File: src/rtl/switch_debouncer.sv
// switch_debouncer
//   Input conditioning for raw board switch/key pins. Each channel is brought
//   into the clk domain through a two-flop synchroniser. It is then debounced:
//   a new value is accepted only after it has held steady for DB_CYCLES
//   consecutive cycles. The accepted value is presented as a clean level. Each
//   accepted transition also produces a one-cycle rise or fall pulse.
//
// Ports
//   clk    in   1      system clock
//   reset  in   1      synchronous, active-high reset
//   raw    in   WIDTH  asynchronous raw pin inputs
//   level  out  WIDTH  debounced, synchronised level
//   rise   out  WIDTH  one-cycle pulse on an accepted 0->1 transition
//   fall   out  WIDTH  one-cycle pulse on an accepted 1->0 transition
//
// Parameters
//   WIDTH      number of independent channels
//   DB_CYCLES  consecutive stable cycles needed to accept a change (>= 1)
//   CNT_W      debounce counter width, DB_CYCLES <= 2**CNT_W - 1
//   INIT       per-channel idle/reset level (1 for active-low keys)

module switch_debouncer #(
  parameter int                 WIDTH     = 4,
  parameter int                 DB_CYCLES = 500000,
  parameter int                 CNT_W     = 20,
  parameter logic [WIDTH-1:0]   INIT      = '0
) (
  input  logic             clk,
  input  logic             reset,
  input  logic [WIDTH-1:0] raw,
  output logic [WIDTH-1:0] level,
  output logic [WIDTH-1:0] rise,
  output logic [WIDTH-1:0] fall
);

  // Counter value at which the pending change is accepted on the next edge.
  localparam logic [CNT_W-1:0] CNT_LAST = CNT_W'(DB_CYCLES - 1);
  localparam logic [CNT_W-1:0] CNT_ONE  = CNT_W'(1);

  logic [WIDTH-1:0] sync1_reg;
  logic [WIDTH-1:0] sync2_reg;

  // Two-flop synchroniser. It loads the idle level on reset, so a pin
  // already at its idle level never starts a spurious count after reset.
  always_ff @(posedge clk) begin
    if (reset) begin
      sync1_reg <= INIT;
      sync2_reg <= INIT;
    end else begin
      sync1_reg <= raw;
      sync2_reg <= sync1_reg;
    end
  end

  generate
    for (genvar gi = 0; gi < WIDTH; gi++) begin : g_chan
      logic [CNT_W-1:0] cnt_reg;
      logic             level_reg;
      logic             rise_reg;
      logic             fall_reg;
      logic             s;

      assign s = sync2_reg[gi];

      // cnt counts consecutive cycles where the synchronised input disagrees
      // with the accepted level. Any agreeing cycle discards the run. The
      // counter is cleared on acceptance, so it never exceeds CNT_LAST and
      // cannot wrap.
      always_ff @(posedge clk) begin
        if (reset) begin
          cnt_reg   <= '0;
          level_reg <= INIT[gi];
          rise_reg  <= 1'b0;
          fall_reg  <= 1'b0;
        end else begin
          rise_reg <= 1'b0;
          fall_reg <= 1'b0;
          if (s == level_reg) begin
            cnt_reg <= '0;
          end else if (cnt_reg == CNT_LAST) begin
            // Pulse is registered on the same edge as the level, so it is
            // high exactly in the first cycle the new level is visible.
            level_reg <= s;
            cnt_reg   <= '0;
            rise_reg  <= s;
            fall_reg  <= ~s;
          end else begin
            cnt_reg <= cnt_reg + CNT_ONE;
          end
        end
      end

      assign level[gi] = level_reg;
      assign rise[gi]  = rise_reg;
      assign fall[gi]  = fall_reg;
    end
  endgenerate

endmodule

File: config.mk
export PLATFORM = ihp-sg13g2
export DESIGN_NAME = switch_debouncer
export DESIGN_NICKNAME = d
export VERILOG_FILES = /design/src/rtl/switch_debouncer.sv
export SDC_FILE = /design/constraint.sdc
export NUM_CORES = 1
export LEC_CHECK = 0
export ABC_CLOCK_PERIOD_IN_PS = 1700
export BUFFER_PORTS_ARGS = -buffer_cell sg13g2_buf_2
export CORE_MARGIN = 30
export CORE_UTILIZATION = 50
export CTS_CLUSTER_DIAMETER = 40
export DETAILED_ROUTE_END_ITERATION = 10
export GPL_TIMING_DRIVEN = 0
export PLACE_DENSITY = 0.77
export SETUP_SLACK_MARGIN = 0.1
export SLEW_MARGIN = 40
export SYNTH_ARGS = -nofsm -noshare
export SYNTH_HDL_FRONTEND = slang
export SYNTH_SLANG_ARGS = --single-unit
File: constraint.sdc
create_clock -name clk -period 1.7 [get_ports clk]
set_clock_uncertainty 0.05 [all_clocks]
set_input_delay 0.34 -clock clk [delete_from_list [all_inputs] [get_ports clk]]
set_output_delay 0.34 -clock clk [all_outputs]
set_load 0.02 [all_outputs]
==> impl_table.tex, run 1 <==
\begin{tabular}{lr}
\hline
Metric & Value \\
\hline
\multicolumn{2}{l}{\textbf{Critical path}} \\
\quad Stage delay of the slowest cell on the critical path & between 150 and 200 ps \\
\quad Worst endpoint data arrival time & 1660 ps \\
\quad Kind of start point of the critical path & flop \\
\quad Category of the worst setup path capture point & flop \\
\quad Register-to-Register Path Depth & 11 \\
\quad Required time of the critical path & approximately 1900 ps \\
\quad WP depth & 11 \\
\quad Crit path max-delay family & buffers and inverters \\
\quad Buffers \& Inverters on Critical Path & 6 \\
\quad Ordered list of cells on the worst path & buf\_8, and4\_1, buf\_2, nand2\_1, nor3\_2, or2\_1, buf\_8, buf\_2, buf\_8, buf\_2, nor2\_1 \\
\quad Slack of the worst reg-to-reg path & approximately 220 ps \\
\quad Worst path slowest cell & dfrbpq\_1 \\
\quad Critical path fanouts, max & 8 \\
\quad Class of the most critical setup path & flop to flop \\
\multicolumn{2}{l}{\textbf{Routing}} \\
\quad Metal4 wirelength from detailed routing & 245 um \\
\quad Initial DRT Pass Iterations & 4 \\
\quad Antenna violation net count after detailed routing & 0 \\
\quad Metal2 WL & about 6500 um \\
\quad Detailed router's first-iteration violation count & 131 \\
\quad Vias after detailed routing & 3221 \\
\quad DRC & 0 \\
\quad Routed length on Metal3 & 4631 um \\
\quad Via-to-Cell Ratio & slightly above 5 \\
\quad Total Routed Length & 11430 um \\
\quad Post-detailed-route wirelength per cell & 17.97 um \\
\multicolumn{2}{l}{\textbf{Die}} \\
\quad Overall die width & 192.4 um \\
\quad Standard-cell row count & 34 \\
\quad Number of tap cells inserted & 0 \\
\quad Initial Util & 51.69\% \\
\quad Num ports & 18 \\
\quad Area of the die & 37030 um\^{}2 \\
\quad DIE HEIGHT & 192.4 um \\
\quad Core region area & $\sim$17000 um\^{}2 \\
\multicolumn{2}{l}{\textbf{Finish}} \\
\quad Number of antenna cells inserted & 0 \\
\quad End-of-flow core utilization & between 60 and 70\% \\
\quad Final Net Count & between 600 and 700 \\
\quad Max reg flops & 80 \\
\quad Layout cell share with drive strength beyond 1 & 11.32\% \\
\quad Area growth from synthesis to layout & 16.78\% \\
\quad Fillcell total & about 860 \\
\quad Sequential Area & 4899 um\^{}2 \\
\quad Area of the multi-input gates & 3297 um\^{}2 \\
\multicolumn{2}{l}{\textbf{Placed design}} \\
\quad Final weighted congestion in routability-driven placement & 0.4742 \\
\quad Half-perimeter wire length of the detailed placement result & a little under 9000 um \\
\quad Port Buf Inserts & 17 \\
\multicolumn{2}{l}{\textbf{Global route}} \\
\quad Global-route usage over all layers & 4.438\% \\
\quad Number of antenna violations at the first check in global routing & 0 \\
\quad Total overflow reported by the global router & 0 \\
\quad Vias in the first global route & 3429 \\
\quad First-pass GRT wire length & 19380 um \\
\quad Largest net degree at the start of global routing & 17 \\
\multicolumn{2}{l}{\textbf{Power}} \\
\quad Clock network power share & 28.5\% \\
\quad Switching power & about 620 uW \\
\quad Leak & between 0.4 and 0.5 uW \\
\quad Fraction of power spent switching nets & between 10 and 15\% \\
\quad Proportion of power drawn by combinational gates & 1.6\% \\
\quad Internal Power & $\sim$4000 uW \\
\quad Share of total power in sequential cells & 69.9\% \\
\quad VDD IR max & 6.222 mV \\
\quad Power per Cell Area & 446.4 nW/um\^{}2 \\
\multicolumn{2}{l}{\textbf{STA}} \\
\quad Final hold violations & 0 \\
\quad Pins over their fanout limit & 1 \\
\quad Final slew viol count & 0 \\
\quad Hold Slack & 101.1 ps \\
\quad Remaining max-slew budget at the tightest pin & 87.73\% \\
\quad Transition time at the pin with the least slew margin & 307.8 ps \\
\quad Final critical-path required period & 1484 ps \\
\quad Final-report setup violation count & 0 \\
\quad Post-route clock period utilization & between 80\% and 90\% \\
\quad Setup repair after global routing missed its margin & no \\
\quad Fmax & around 670 MHz \\
\multicolumn{2}{l}{\textbf{Clock tree}} \\
\quad Clock Sinks & 100 \\
\quad Worst-path clk slew & 40 ps \\
\quad CTS Hold Bufs & 0 \\
\quad Root Buffer Master & buf\_4 \\
\quad H-Tree Level Count & 4 \\
\quad Clock latency reported for the late side of the worst-skew pair & 340 ps \\
\quad Clock tree from TritonCTS & built \\
\quad Max Buffers Root-to-Sink & 2 \\
\quad Number of buffers inserted during clock tree synthesis & 17 \\
\multicolumn{2}{l}{\textbf{Min path}} \\
\quad Number of cells on the worst hold path & 2 \\
\quad Hold WC Path Type & input port to flop \\
\multicolumn{2}{l}{\textbf{Yosys}} \\
\quad Sequential cell area fraction in the yosys report & 55.87\% \\
\quad Number of synthesis warnings & 1 \\
\quad Netlist Area Pre-Place & $\sim$8800 um\^{}2 \\
\quad Synth unique cells & 33 \\
\quad Synthesis-stage register bit count & 100 \\
\quad Synth Instances & 476 \\
\quad Synthesized area per cell & 18.42 um\^{}2 \\
\multicolumn{2}{l}{\textbf{Outcome}} \\
\quad Status & finished with violations \\
\quad Violations in the final reports & max-fanout violations \\
\multicolumn{2}{l}{\textbf{Run}} \\
\quad Count of max-cap constraint violations & 0 \\
\hline
\end{tabular}
[cell families after synthesis]
| logic type | count (synthesis) | synth area share, % |
|---|---|---|
| buf+inv | 58 | 6.663 |
| flops | 100 | 55.87 |
| compound gates | 3 | 0.3517 |
| mux | 1 | 0.2069 |
| simple gates | 233 | 23.59 |
| xor+xnor | 80 | 13.24 |
| other cells | 1 | 0.08276 |
[power groups by stage]
stage                     Clock, uW  Sequential, uW  Combinational [uW]
after CTS                      1340            3190                68.9
after global placement            0            3230                63.8
after detailed placement          0            3230                68.3
after global routing           1430            3190                84.8
after floorplan                   0            3230                54.3
final                          1300            3190                73.4
[through the flow]
stage	setup slack (ps)	instance area, um^2	power [uW]	setup TNS (ps)	instances
after floorplan	534.5	9488	3283	0	575
after global placement	406.1	9642	3294	0	592
after detailed placement	-99.77	9722	3299	-1636	603
after CTS	105.9	10210	4607	0	635
after global routing	102.4	10240	4702	0	636
final	215.9	10240	4571	0	636
[worst register-to-register path: cells and delay by family, from the launching register on]
kind / cells / stage delay [ps]
buffers and inverters: 6 / 600
AND/OR/NAND/NOR: 5 / 520
flip-flops: 1 / 190
[what timing repair did]
| item | CTS | global route |
|---|---|---|
| endpoints found under the setup margin | 32 | 32 |
| pin swaps | 3 | 4 |
| setup buffers | 3 | 1 |
| gates resized for setup | 4 | 6 |
[placed cells by master, fill, tap and decap left out]
cell type / n
inv_1: 34
buf_8: 24
a21o_1: 1
a21oi_1: 2
or2_2: 1
tiehi: 100
nor2b_1: 13
nand2b_1: 4
and4_1: 4
nor4_1: 12
buf_4: 4
nand2_1: 27
nand3_1: 17
buf_16: 1
nor3_1: 19
nor4_2: 4
buf_1: 24
nor2_2: 2
nor2_1: 93
nand3b_1: 1
dfrbpq_1: 100
and3_1: 1
or3_1: 3
xor2_1: 35
and2_1: 2
mux2_1: 1
or4_1: 1
xnor2_1: 45
nand2b_2: 2
or2_1: 2
nor3_2: 2
buf_2: 32
nand4_1: 23
[synth_stat cells]
cell        n  share of area [%]
buf_16      1               0.52
or2_1       2               0.21
nand4_1    23                2.9
nand2b_1    4               0.41
nand2_1    27                2.2
nor4_1     13                1.6
and3_1      1               0.14
nor3_1     20                2.1
buf_2       7               0.72
nor2_2      2               0.25
nand3_1    17                1.8
buf_4       3               0.50
xnor2_1    45                7.4
inv_1      22                1.4
nor2b_1    13                1.3
or2_2       1               0.12
nor4_2      3               0.74
nand2b_2    2               0.33
or4_1       1               0.17
a21oi_1     2               0.21
nand3b_1    1               0.14
mux2_1      1               0.21
and4_1      4               0.66
or3_1       3               0.43
a21o_1      1               0.14
nor2_1     93                7.7
tiehi       1              0.083
nor3_2      1               0.19
xor2_1     35                5.8
and2_1      2               0.21
buf_8       8                2.2
dfrbpq_1  100                 56
buf_1      17                1.4
[layout make-up]
class,count,area share (%)
flip-flops and latches,100,47.84
multi-input cells,317,32.19
tie cells,100,7.087
plain buffers,36,4.536
clock buffers,17,3.827
repair buffers,32,2.711
inverters,22,1.169
clock inverters,12,0.6378
[worst paths after layout]
| check | from | endpoint |
|---|---|---|
| worst max-delay path | g_chan[2].cnt_reg[0] | g_chan[2].cnt_reg[18] |
| worst min-delay path | raw[3] | sync1_reg[3] |
| worst max register to register | g_chan[2].cnt_reg[0] | g_chan[2].cnt_reg[18] |
| worst min register to register | sync1_reg[2] | sync2_reg[2] |
[per-layer routing]
metal   vias to the layer above  global-route usage, %  part of all wire [%]
Metal2                     1343                  11.12                    57
Metal4                        5                 0.1568                   2.1
Metal1                     1828                      -                     -
Metal5                        -                      0                  0.26
Metal3                       45                  6.939                    41
Power figures use the tool's default switching activity.
==> inputs of run 2 (changes only) <==
ABC_CLOCK_PERIOD_IN_PS = 1200   (was 1700)
CORE_UTILIZATION = 45   (was 50)
PLACE_DENSITY = 0.74   (was 0.77)
clock period = 1.2 ns   (was 1.7 ns; I/O delays follow)
==> run 2 against run 1 <==
Effect of this change: the flow finishes with violations (max-fanout violations, negative setup slack); wire length grew 33%; final area grew 23%; via count up 16%; clock-buffer cell count up 3; critical path depth up 1; critical endpoint is now g_chan[3].cnt_reg[19].
==> impl_table.tex, run 2 (synthesis gave the netlist of run 1 again) <==
\begin{tabular}{lr}
\hline
Metric & Value \\
\hline
\multicolumn{2}{l}{\textbf{Outcome}} \\
\quad Status & finished with violations (unchanged) \\
\quad Violations in the final reports & max-fanout violations, negative setup slack (was max-fanout violations) \\
\multicolumn{2}{l}{\textbf{Clock tree}} \\
\quad Worst-path clk slew & 30 ps (was 40 ps) \\
\quad H-Tree Level Count & 4 (unchanged) \\
\quad Clock Sinks & 100 (unchanged) \\
\quad Clock tree from TritonCTS & built (unchanged) \\
\quad Number of buffers inserted during clock tree synthesis & 17 (unchanged) \\
\quad Root Buffer Master & buf\_8 (was buf\_4) \\
\quad Clock latency reported for the late side of the worst-skew pair & 290 ps (was 340 ps) \\
\quad Max Buffers Root-to-Sink & 2 (unchanged) \\
\multicolumn{2}{l}{\textbf{Power}} \\
\quad Switching power & 1132 uW (was 623.5 uW) \\
\quad Proportion of power drawn by combinational gates & 2.4\% (was 1.6\%) \\
\quad Share of total power in sequential cells & 58.1\% (was 69.9\%) \\
\quad Power per Cell Area & 620.3 nW/um\^{}2 (was 446.4 nW/um\^{}2) \\
\quad Fraction of power spent switching nets & 14.49\% (was 13.64\%) \\
\quad Internal Power & 6681 uW (was 3947 uW) \\
\quad VDD IR max & 6.756 mV (was 6.222 mV) \\
\quad Clock network power share & 39.5\% (was 28.5\%) \\
\quad Leak & 0.4975 uW (was 0.4667 uW) \\
\multicolumn{2}{l}{\textbf{Min path}} \\
\quad Hold WC Path Type & input port to flop (unchanged) \\
\quad Worst hold start & raw[1] (was raw[3]) \\
\quad Number of cells on the worst hold path & 2 (unchanged) \\
\multicolumn{2}{l}{\textbf{STA}} \\
\quad Setup repair after global routing missed its margin & yes (was no) \\
\quad Hold Slack & 45.49 ps (was 101.1 ps) \\
\quad Final critical-path required period & 1382 ps (was 1484 ps) \\
\quad Remaining max-slew budget at the tightest pin & 90.93\% (was 87.73\%) \\
\quad Transition time at the pin with the least slew margin & 227.5 ps (was 307.8 ps) \\
\quad Pins over their fanout limit & 1 (unchanged) \\
\quad Final worst slack & -182.1 ps (was 215.9 ps) \\
\quad Final-report setup violation count & 74 (was 0) \\
\quad Final slew viol count & 0 (unchanged) \\
\quad Post-route clock period utilization & 115.2\% (was 87.30\%) \\
\quad Final hold violations & 0 (unchanged) \\
\quad Fmax & 723.5 MHz (was 673.8 MHz) \\
\quad Sum of negative setup slack & -4365 ps (was 0 ps) \\
\multicolumn{2}{l}{\textbf{Routing}} \\
\quad Via-to-Cell Ratio & 5.139 (was 5.064) \\
\quad Vias after detailed routing & 3731 (was 3221) \\
\quad Total Routed Length & 15240 um (was 11430 um) \\
\quad Post-detailed-route wirelength per cell & 20.99 um (was 17.97 um) \\
\quad DRC & 0 (unchanged) \\
\quad Antenna violation net count after detailed routing & 0 (unchanged) \\
\quad Initial DRT Pass Iterations & 4 (unchanged) \\
\quad Detailed router's first-iteration violation count & 158 (was 131) \\
\multicolumn{2}{l}{\textbf{Finish}} \\
\quad Leading cell type in the layout, fill and taps excluded & tiehi \\
\quad Layout cell share with drive strength beyond 1 & 31.54\% (was 11.32\%) \\
\quad Final Net Count & 719 (was 632) \\
\quad End-of-flow core utilization & 66.50\% (was 60.36\%) \\
\quad Number of antenna cells inserted & 0 (unchanged) \\
\quad Most used cells in the layout excluding fill and tap cells & 100 x tiehi, 85 x buf\_1, 79 x dfrbpq\_1, 76 x nor2\_2, 45 x xnor2\_1 (was 100 x dfrbpq\_1, 100 x tiehi, 93 x nor2\_1, 45 x xnor2\_1, 35 x xor2\_1) \\
\quad Area growth from synthesis to layout & 43.66\% (was 16.78\%) \\
\quad Number of cells in the finished layout apart from fillers & 726 (was 636) \\
\quad Max reg flops & 80 (unchanged) \\
\multicolumn{2}{l}{\textbf{Die}} \\
\quad Number of tap cells inserted & 0 (unchanged) \\
\quad DIE HEIGHT & 199.6 um (was 192.4 um) \\
\quad Area of the die & 39840 um\^{}2 (was 37030 um\^{}2) \\
\quad Initial Util & 46.29\% (was 51.69\%) \\
\quad Standard-cell row count & 36 (was 34) \\
\quad Core region area & 18940 um\^{}2 (was 16960 um\^{}2) \\
\quad Num ports & 18 (unchanged) \\
\quad Overall die width & 199.6 um (was 192.4 um) \\
\multicolumn{2}{l}{\textbf{Global route}} \\
\quad Largest net degree at the start of global routing & 17 (unchanged) \\
\quad Global-route usage over all layers & 4.843\% (was 4.438\%) \\
\quad First-pass GRT wire length & 22510 um (was 19380 um) \\
\quad Vias in the first global route & 3663 (was 3429) \\
\quad Number of antenna violations at the first check in global routing & 0 (unchanged) \\
\quad Total overflow reported by the global router & 0 (unchanged) \\
\multicolumn{2}{l}{\textbf{Critical path}} \\
\quad Launching element of the worst setup path & g\_chan[3].cnt\_reg[16] (was g\_chan[2].cnt\_reg[0]) \\
\quad Register-to-Register Path Depth & 12 (was 11) \\
\quad Critical path fanouts, max & 3 (was 8) \\
\quad Required time of the critical path & 1330 ps (was 1870 ps) \\
\quad Kind of start point of the critical path & flop (unchanged) \\
\quad Class of the most critical setup path & flop to flop (unchanged) \\
\quad Category of the worst setup path capture point & flop (unchanged) \\
\quad Worst endpoint data arrival time & 1510 ps (was 1660 ps) \\
\quad Startpoint of the lowest-slack register-to-register path & g\_chan[3].cnt\_reg[16] (was g\_chan[2].cnt\_reg[0]) \\
\multicolumn{2}{l}{\textbf{Run}} \\
\quad Count of max-cap constraint violations & 0 (unchanged) \\
\multicolumn{2}{l}{\textbf{Placed design}} \\
\quad Port Buf Inserts & 17 (unchanged) \\
\quad Final weighted congestion in routability-driven placement & 0.4750 (was 0.4742) \\
\quad Half-perimeter wire length of the detailed placement result & 8906 um (was 8784 um) \\
\quad DP Cell Count & 603 (unchanged) \\
\quad Worst slack at placement & -569.3 ps (was -99.77 ps) \\
\hline
\end{tabular}
-- run 2: cell types whose count changed in the layout (fill, tap and decap cells not counted), moves of 21 or more --
cell,before,now
buf_1,24,85
nor2_1,93,19
nor2_2,2,76
dfrbpq_2,0,21
dfrbpq_1,100,79
buf_16,1,34
-- run 2: worst max-delay path, stage by stage, from the launching register on --
cell      delay (ps)
dfrbpq_2         190
nand4_1          160
buf_1            110
buf_1             60
buf_1             70
buf_2             70
buf_1             60
buf_1             60
buf_1             60
buf_1             70
nor3_2           120
xnor2_1          130
nor2_2            50
-- run 2: power groups by stage --
stage          sequential, uW  clock (uW)  combinational, uW
2_1_floorplan            4580           0               77.0
3_3_place_gp             4580           0               90.2
3_5_place_dp             4580           0               97.5
4_1_cts                  4540        3120                153
5_1_grt                  4540        3260                207
6_report                 4540        3090                190
-- run 2: stage by stage --
step / area (um^2) / power, uW
final: 12600 / 7814
after global routing: 12600 / 8004
after CTS: 11900 / 7811
after detailed placement: 9774 / 4675
after global placement: 9694 / 4667
after floorplan: 9540 / 4652
-- run 2: timing repair --
action,CTS,global route
setup endpoints to repair,84,88
pin swaps,65,56
setup buffers,57,34
gates resized for setup,132,73
hold buffers,0,0
-- run 2: final timing paths --
path	end	slack, ps
max reg2reg	g_chan[3].cnt_reg[19]	-180
min reg2reg	sync2_reg[1]	210
max	g_chan[3].cnt_reg[19]	-180
min	sync1_reg[1]	50
-- run 2: routing by layer --
metal	wire length (um)	track usage, %	up-vias	share of wire (%)
Metal5	0	0	-	0
Metal4	399	0.1449	0	2.6
Metal3	5679	6.877	70	37
Metal2	9160	13.04	1657	60
Metal1	-	-	2004	-
-- run 2: cell type report --
class / instances / area (um^2)
clock inverters: 12 / 65.32
repair buffers: 119 / 1613
tie cells: 100 / 725.8
clock buffers: 20 / 771.1
inverters: 22 / 121.6
flip-flops and latches: 100 / 4937
fillers: 836 / 6345
multi-input cells: 317 / 3807
plain buffers: 36 / 557.0
==> inputs of run 3 (changes only) <==
PLACE_DENSITY = 0.65   (was 0.74)
==> run 3 against run 2 <==
Effect of this change: via count down 0.83%; clock power about the same; sequential power about the same; register-to-register slack lost 40 ps; wire length decreased by 1.2%; highest routed layer is now Metal5; the flow still finishes with violations (max-fanout violations, negative setup slack); largest cell class unchanged; worst hold slack about the same; critical path type unchanged; maximum frequency shrank 2.9%; combinational power about the same.
==> impl_table.tex, run 3 (synthesis gave the netlist of run 1 again) <==
\begin{tabular}{lr}
\hline
Metric & Value \\
\hline
\multicolumn{2}{l}{\textbf{Die}} \\
\quad Core region area & 18940 um\^{}2 (unchanged) \\
\quad Initial Util & 46.29\% (unchanged) \\
\quad DIE HEIGHT & 199.6 um (unchanged) \\
\quad Number of tap cells inserted & 0 (unchanged) \\
\quad Standard-cell row count & 36 (unchanged) \\
\quad Num ports & 18 (unchanged) \\
\quad Area of the die & 39840 um\^{}2 (unchanged) \\
\quad Overall die width & 199.6 um (unchanged) \\
\multicolumn{2}{l}{\textbf{Power}} \\
\quad Leak & 0.4849 uW (was 0.4975 uW) \\
\quad Power per Cell Area & 607.6 nW/um\^{}2 (was 620.3 nW/um\^{}2) \\
\quad VDD IR max & 13.10 mV (was 6.756 mV) \\
\multicolumn{2}{l}{\textbf{Min path}} \\
\quad Hold WC Path Type & input port to flop (unchanged) \\
\quad Worst hold start & raw[3] (was raw[1]) \\
\multicolumn{2}{l}{\textbf{STA}} \\
\quad Pins over their fanout limit & 1 (unchanged) \\
\quad Final hold violations & 0 (unchanged) \\
\quad Post-route clock period utilization & 118.7\% (was 115.2\%) \\
\quad Remaining max-slew budget at the tightest pin & 91.24\% (was 90.93\%) \\
\quad Final-report setup violation count & 53 (was 74) \\
\quad Transition time at the pin with the least slew margin & 219.7 ps (was 227.5 ps) \\
\quad Final critical-path required period & 1424 ps (was 1382 ps) \\
\quad Final slew viol count & 0 (unchanged) \\
\quad Fmax & 702.2 MHz (was 723.5 MHz) \\
\quad Setup repair after global routing missed its margin & yes (unchanged) \\
\quad Final worst slack & -224.1 ps (was -182.1 ps) \\
\multicolumn{2}{l}{\textbf{Clock tree}} \\
\quad CTS Hold Bufs & 0 (unchanged) \\
\quad Root Buffer Master & buf\_8 (unchanged) \\
\quad Worst-path clk slew & 30 ps (about the same) \\
\quad Clock tree from TritonCTS & built (unchanged) \\
\quad Number of buffers inserted during clock tree synthesis & 17 (unchanged) \\
\quad Clock latency reported for the late side of the worst-skew pair & 300 ps (was 290 ps) \\
\quad Max Buffers Root-to-Sink & 2 (unchanged) \\
\quad H-Tree Level Count & 4 (unchanged) \\
\quad Clock Sinks & 100 (unchanged) \\
\multicolumn{2}{l}{\textbf{Finish}} \\
\quad Number of cells in the finished layout apart from fillers & 734 (was 726) \\
\quad End-of-flow core utilization & 67.74\% (was 66.50\%) \\
\quad Area growth from synthesis to layout & 46.33\% (was 43.66\%) \\
\quad Max reg flops & 80 (unchanged) \\
\quad Number of antenna cells inserted & 0 (unchanged) \\
\quad Final Net Count & 727 (was 719) \\
\quad Fillcell total & 837 (was 836) \\
\quad Leading cell type in the layout, fill and taps excluded & tiehi (unchanged) \\
\quad Most used cells in the layout excluding fill and tap cells & 100 x tiehi, 86 x buf\_1, 77 x nor2\_2, 71 x dfrbpq\_1, 45 x xnor2\_1 (was 100 x tiehi, 85 x buf\_1, 79 x dfrbpq\_1, 76 x nor2\_2, 45 x xnor2\_1) \\
\quad Layout cell share with drive strength beyond 1 & 33.11\% (was 31.54\%) \\
\multicolumn{2}{l}{\textbf{Global route}} \\
\quad First-pass GRT wire length & 23310 um (was 22510 um) \\
\quad Total overflow reported by the global router & 0 (unchanged) \\
\quad Number of antenna violations at the first check in global routing & 0 (unchanged) \\
\quad Global-route usage over all layers & 5.074\% (was 4.843\%) \\
\quad Largest net degree at the start of global routing & 17 (unchanged) \\
\quad Vias in the first global route & 3797 (was 3663) \\
\multicolumn{2}{l}{\textbf{Outcome}} \\
\quad Violations in the final reports & max-fanout violations, negative setup slack (unchanged) \\
\quad Status & finished with violations (unchanged) \\
\multicolumn{2}{l}{\textbf{Routing}} \\
\quad Via-to-Cell Ratio & 5.041 (was 5.139) \\
\quad Metal2 WL & 9224 um (was 9160 um) \\
\quad Detailed router's first-iteration violation count & 204 (was 158) \\
\quad Initial DRT Pass Iterations & 4 (unchanged) \\
\quad Total Routed Length & 15060 um (was 15240 um) \\
\quad Vias after detailed routing & 3700 (was 3731) \\
\quad Metal4 wirelength from detailed routing & 365 um (was 399 um) \\
\quad DRC & 0 (unchanged) \\
\quad Routed length on Metal3 & 5463 um (was 5679 um) \\
\quad Post-detailed-route wirelength per cell & 20.51 um (was 20.99 um) \\
\quad Antenna violation net count after detailed routing & 0 (unchanged) \\
\multicolumn{2}{l}{\textbf{Critical path}} \\
\quad Category of the worst setup path capture point & flop (unchanged) \\
\quad Required time of the critical path & 1330 ps (about the same) \\
\quad Kind of start point of the critical path & flop (unchanged) \\
\quad Startpoint of the lowest-slack register-to-register path & g\_chan[2].cnt\_reg[16] (was g\_chan[3].cnt\_reg[16]) \\
\quad Launching element of the worst setup path & g\_chan[2].cnt\_reg[16] (was g\_chan[3].cnt\_reg[16]) \\
\quad Class of the most critical setup path & flop to flop (unchanged) \\
\quad Critical path fanouts, max & 3 (unchanged) \\
\quad Worst endpoint data arrival time & 1550 ps (was 1510 ps) \\
\multicolumn{2}{l}{\textbf{Placed design}} \\
\quad Port Buf Inserts & 17 (unchanged) \\
\quad Final weighted congestion in routability-driven placement & 0.4804 (was 0.4750) \\
\quad Half-perimeter wire length of the detailed placement result & 8795 um (was 8906 um) \\
\quad DP Cell Count & 603 (unchanged) \\
\multicolumn{2}{l}{\textbf{Run}} \\
\quad Count of max-cap constraint violations & 0 (unchanged) \\
\hline
\end{tabular}
run 3: timing repair:
item | CTS | global route
setup buffers | 66 | 33
setup endpoints to repair | 83 | 88
pin swaps | 74 | 41
resized for setup | 164 | 57
run 3: worst paths after layout:
path                      endpoint  slack, ps  cells past startpoint
max          g_chan[2].cnt_reg[19]       -220                     14
min reg2reg           sync2_reg[2]        210                      1
min                   sync1_reg[3]         50                      2
max reg2reg  g_chan[2].cnt_reg[19]       -220                     14
run 3: final cells by class:
type	instances	area, um^2	area share [%]
sequential	100	4952	38.59
multi-input combinational	317	3796	29.58
timing repair buffer	127	1804	14.06
clock buffer	20	771.1	6.010
tie	100	725.8	5.656
buffer	36	596.9	4.652
inverter	22	121.6	0.9474
clock inverter	12	65.32	0.5091
run 3: power breakdown:
part / switching (uW) / total [uW] / internal [uW]
Clock: 1010 / 3070 / 2050
Sequential: 5.67 / 4540 / 4530
Combinational: 90.7 / 191 / 100
Total: 1110 / 7800 / 6690
run 3: metrics by stage:
step / setup TNS (ps) / hold slack (ps) / area (um^2) / worst slack [ps] / power, uW
2_1_floorplan: 0 / 196.4 / 9540 / 60.85 / 4652
3_3_place_gp: -2391 / 199.8 / 9694 / -92.95 / 4668
3_5_place_dp: -23880 / 202.5 / 9774 / -586.5 / 4674
4_1_cts: -1350 / 30.63 / 12210 / -139.1 / 7809
5_1_grt: -9399 / 23.63 / 12830 / -311.6 / 7971
6_report: -3761 / 45.65 / 12830 / -224.1 / 7796
run 3: critical path, cell delays in order (launching register included):
cell and delay (ps):
dfrbpq_2 190, nand4_1 150, buf_1 100, buf_1 60
buf_1 60, buf_1 60, buf_1 60, buf_1 70
buf_1 70, buf_1 60, buf_1 60, buf_1 70
nor3_2 70, xnor2_1 110, nor2_1 50
run 3: per-layer routing:
metal | up-vias | part of all wire (%) | GRT usage [%]
Metal5 | - | 0.027 | 0
Metal4 | 2 | 2.4 | 0.1895
Metal3 | 57 | 36 | 6.956
Metal2 | 1612 | 61 | 13.95
Metal1 | 2029 | - | -
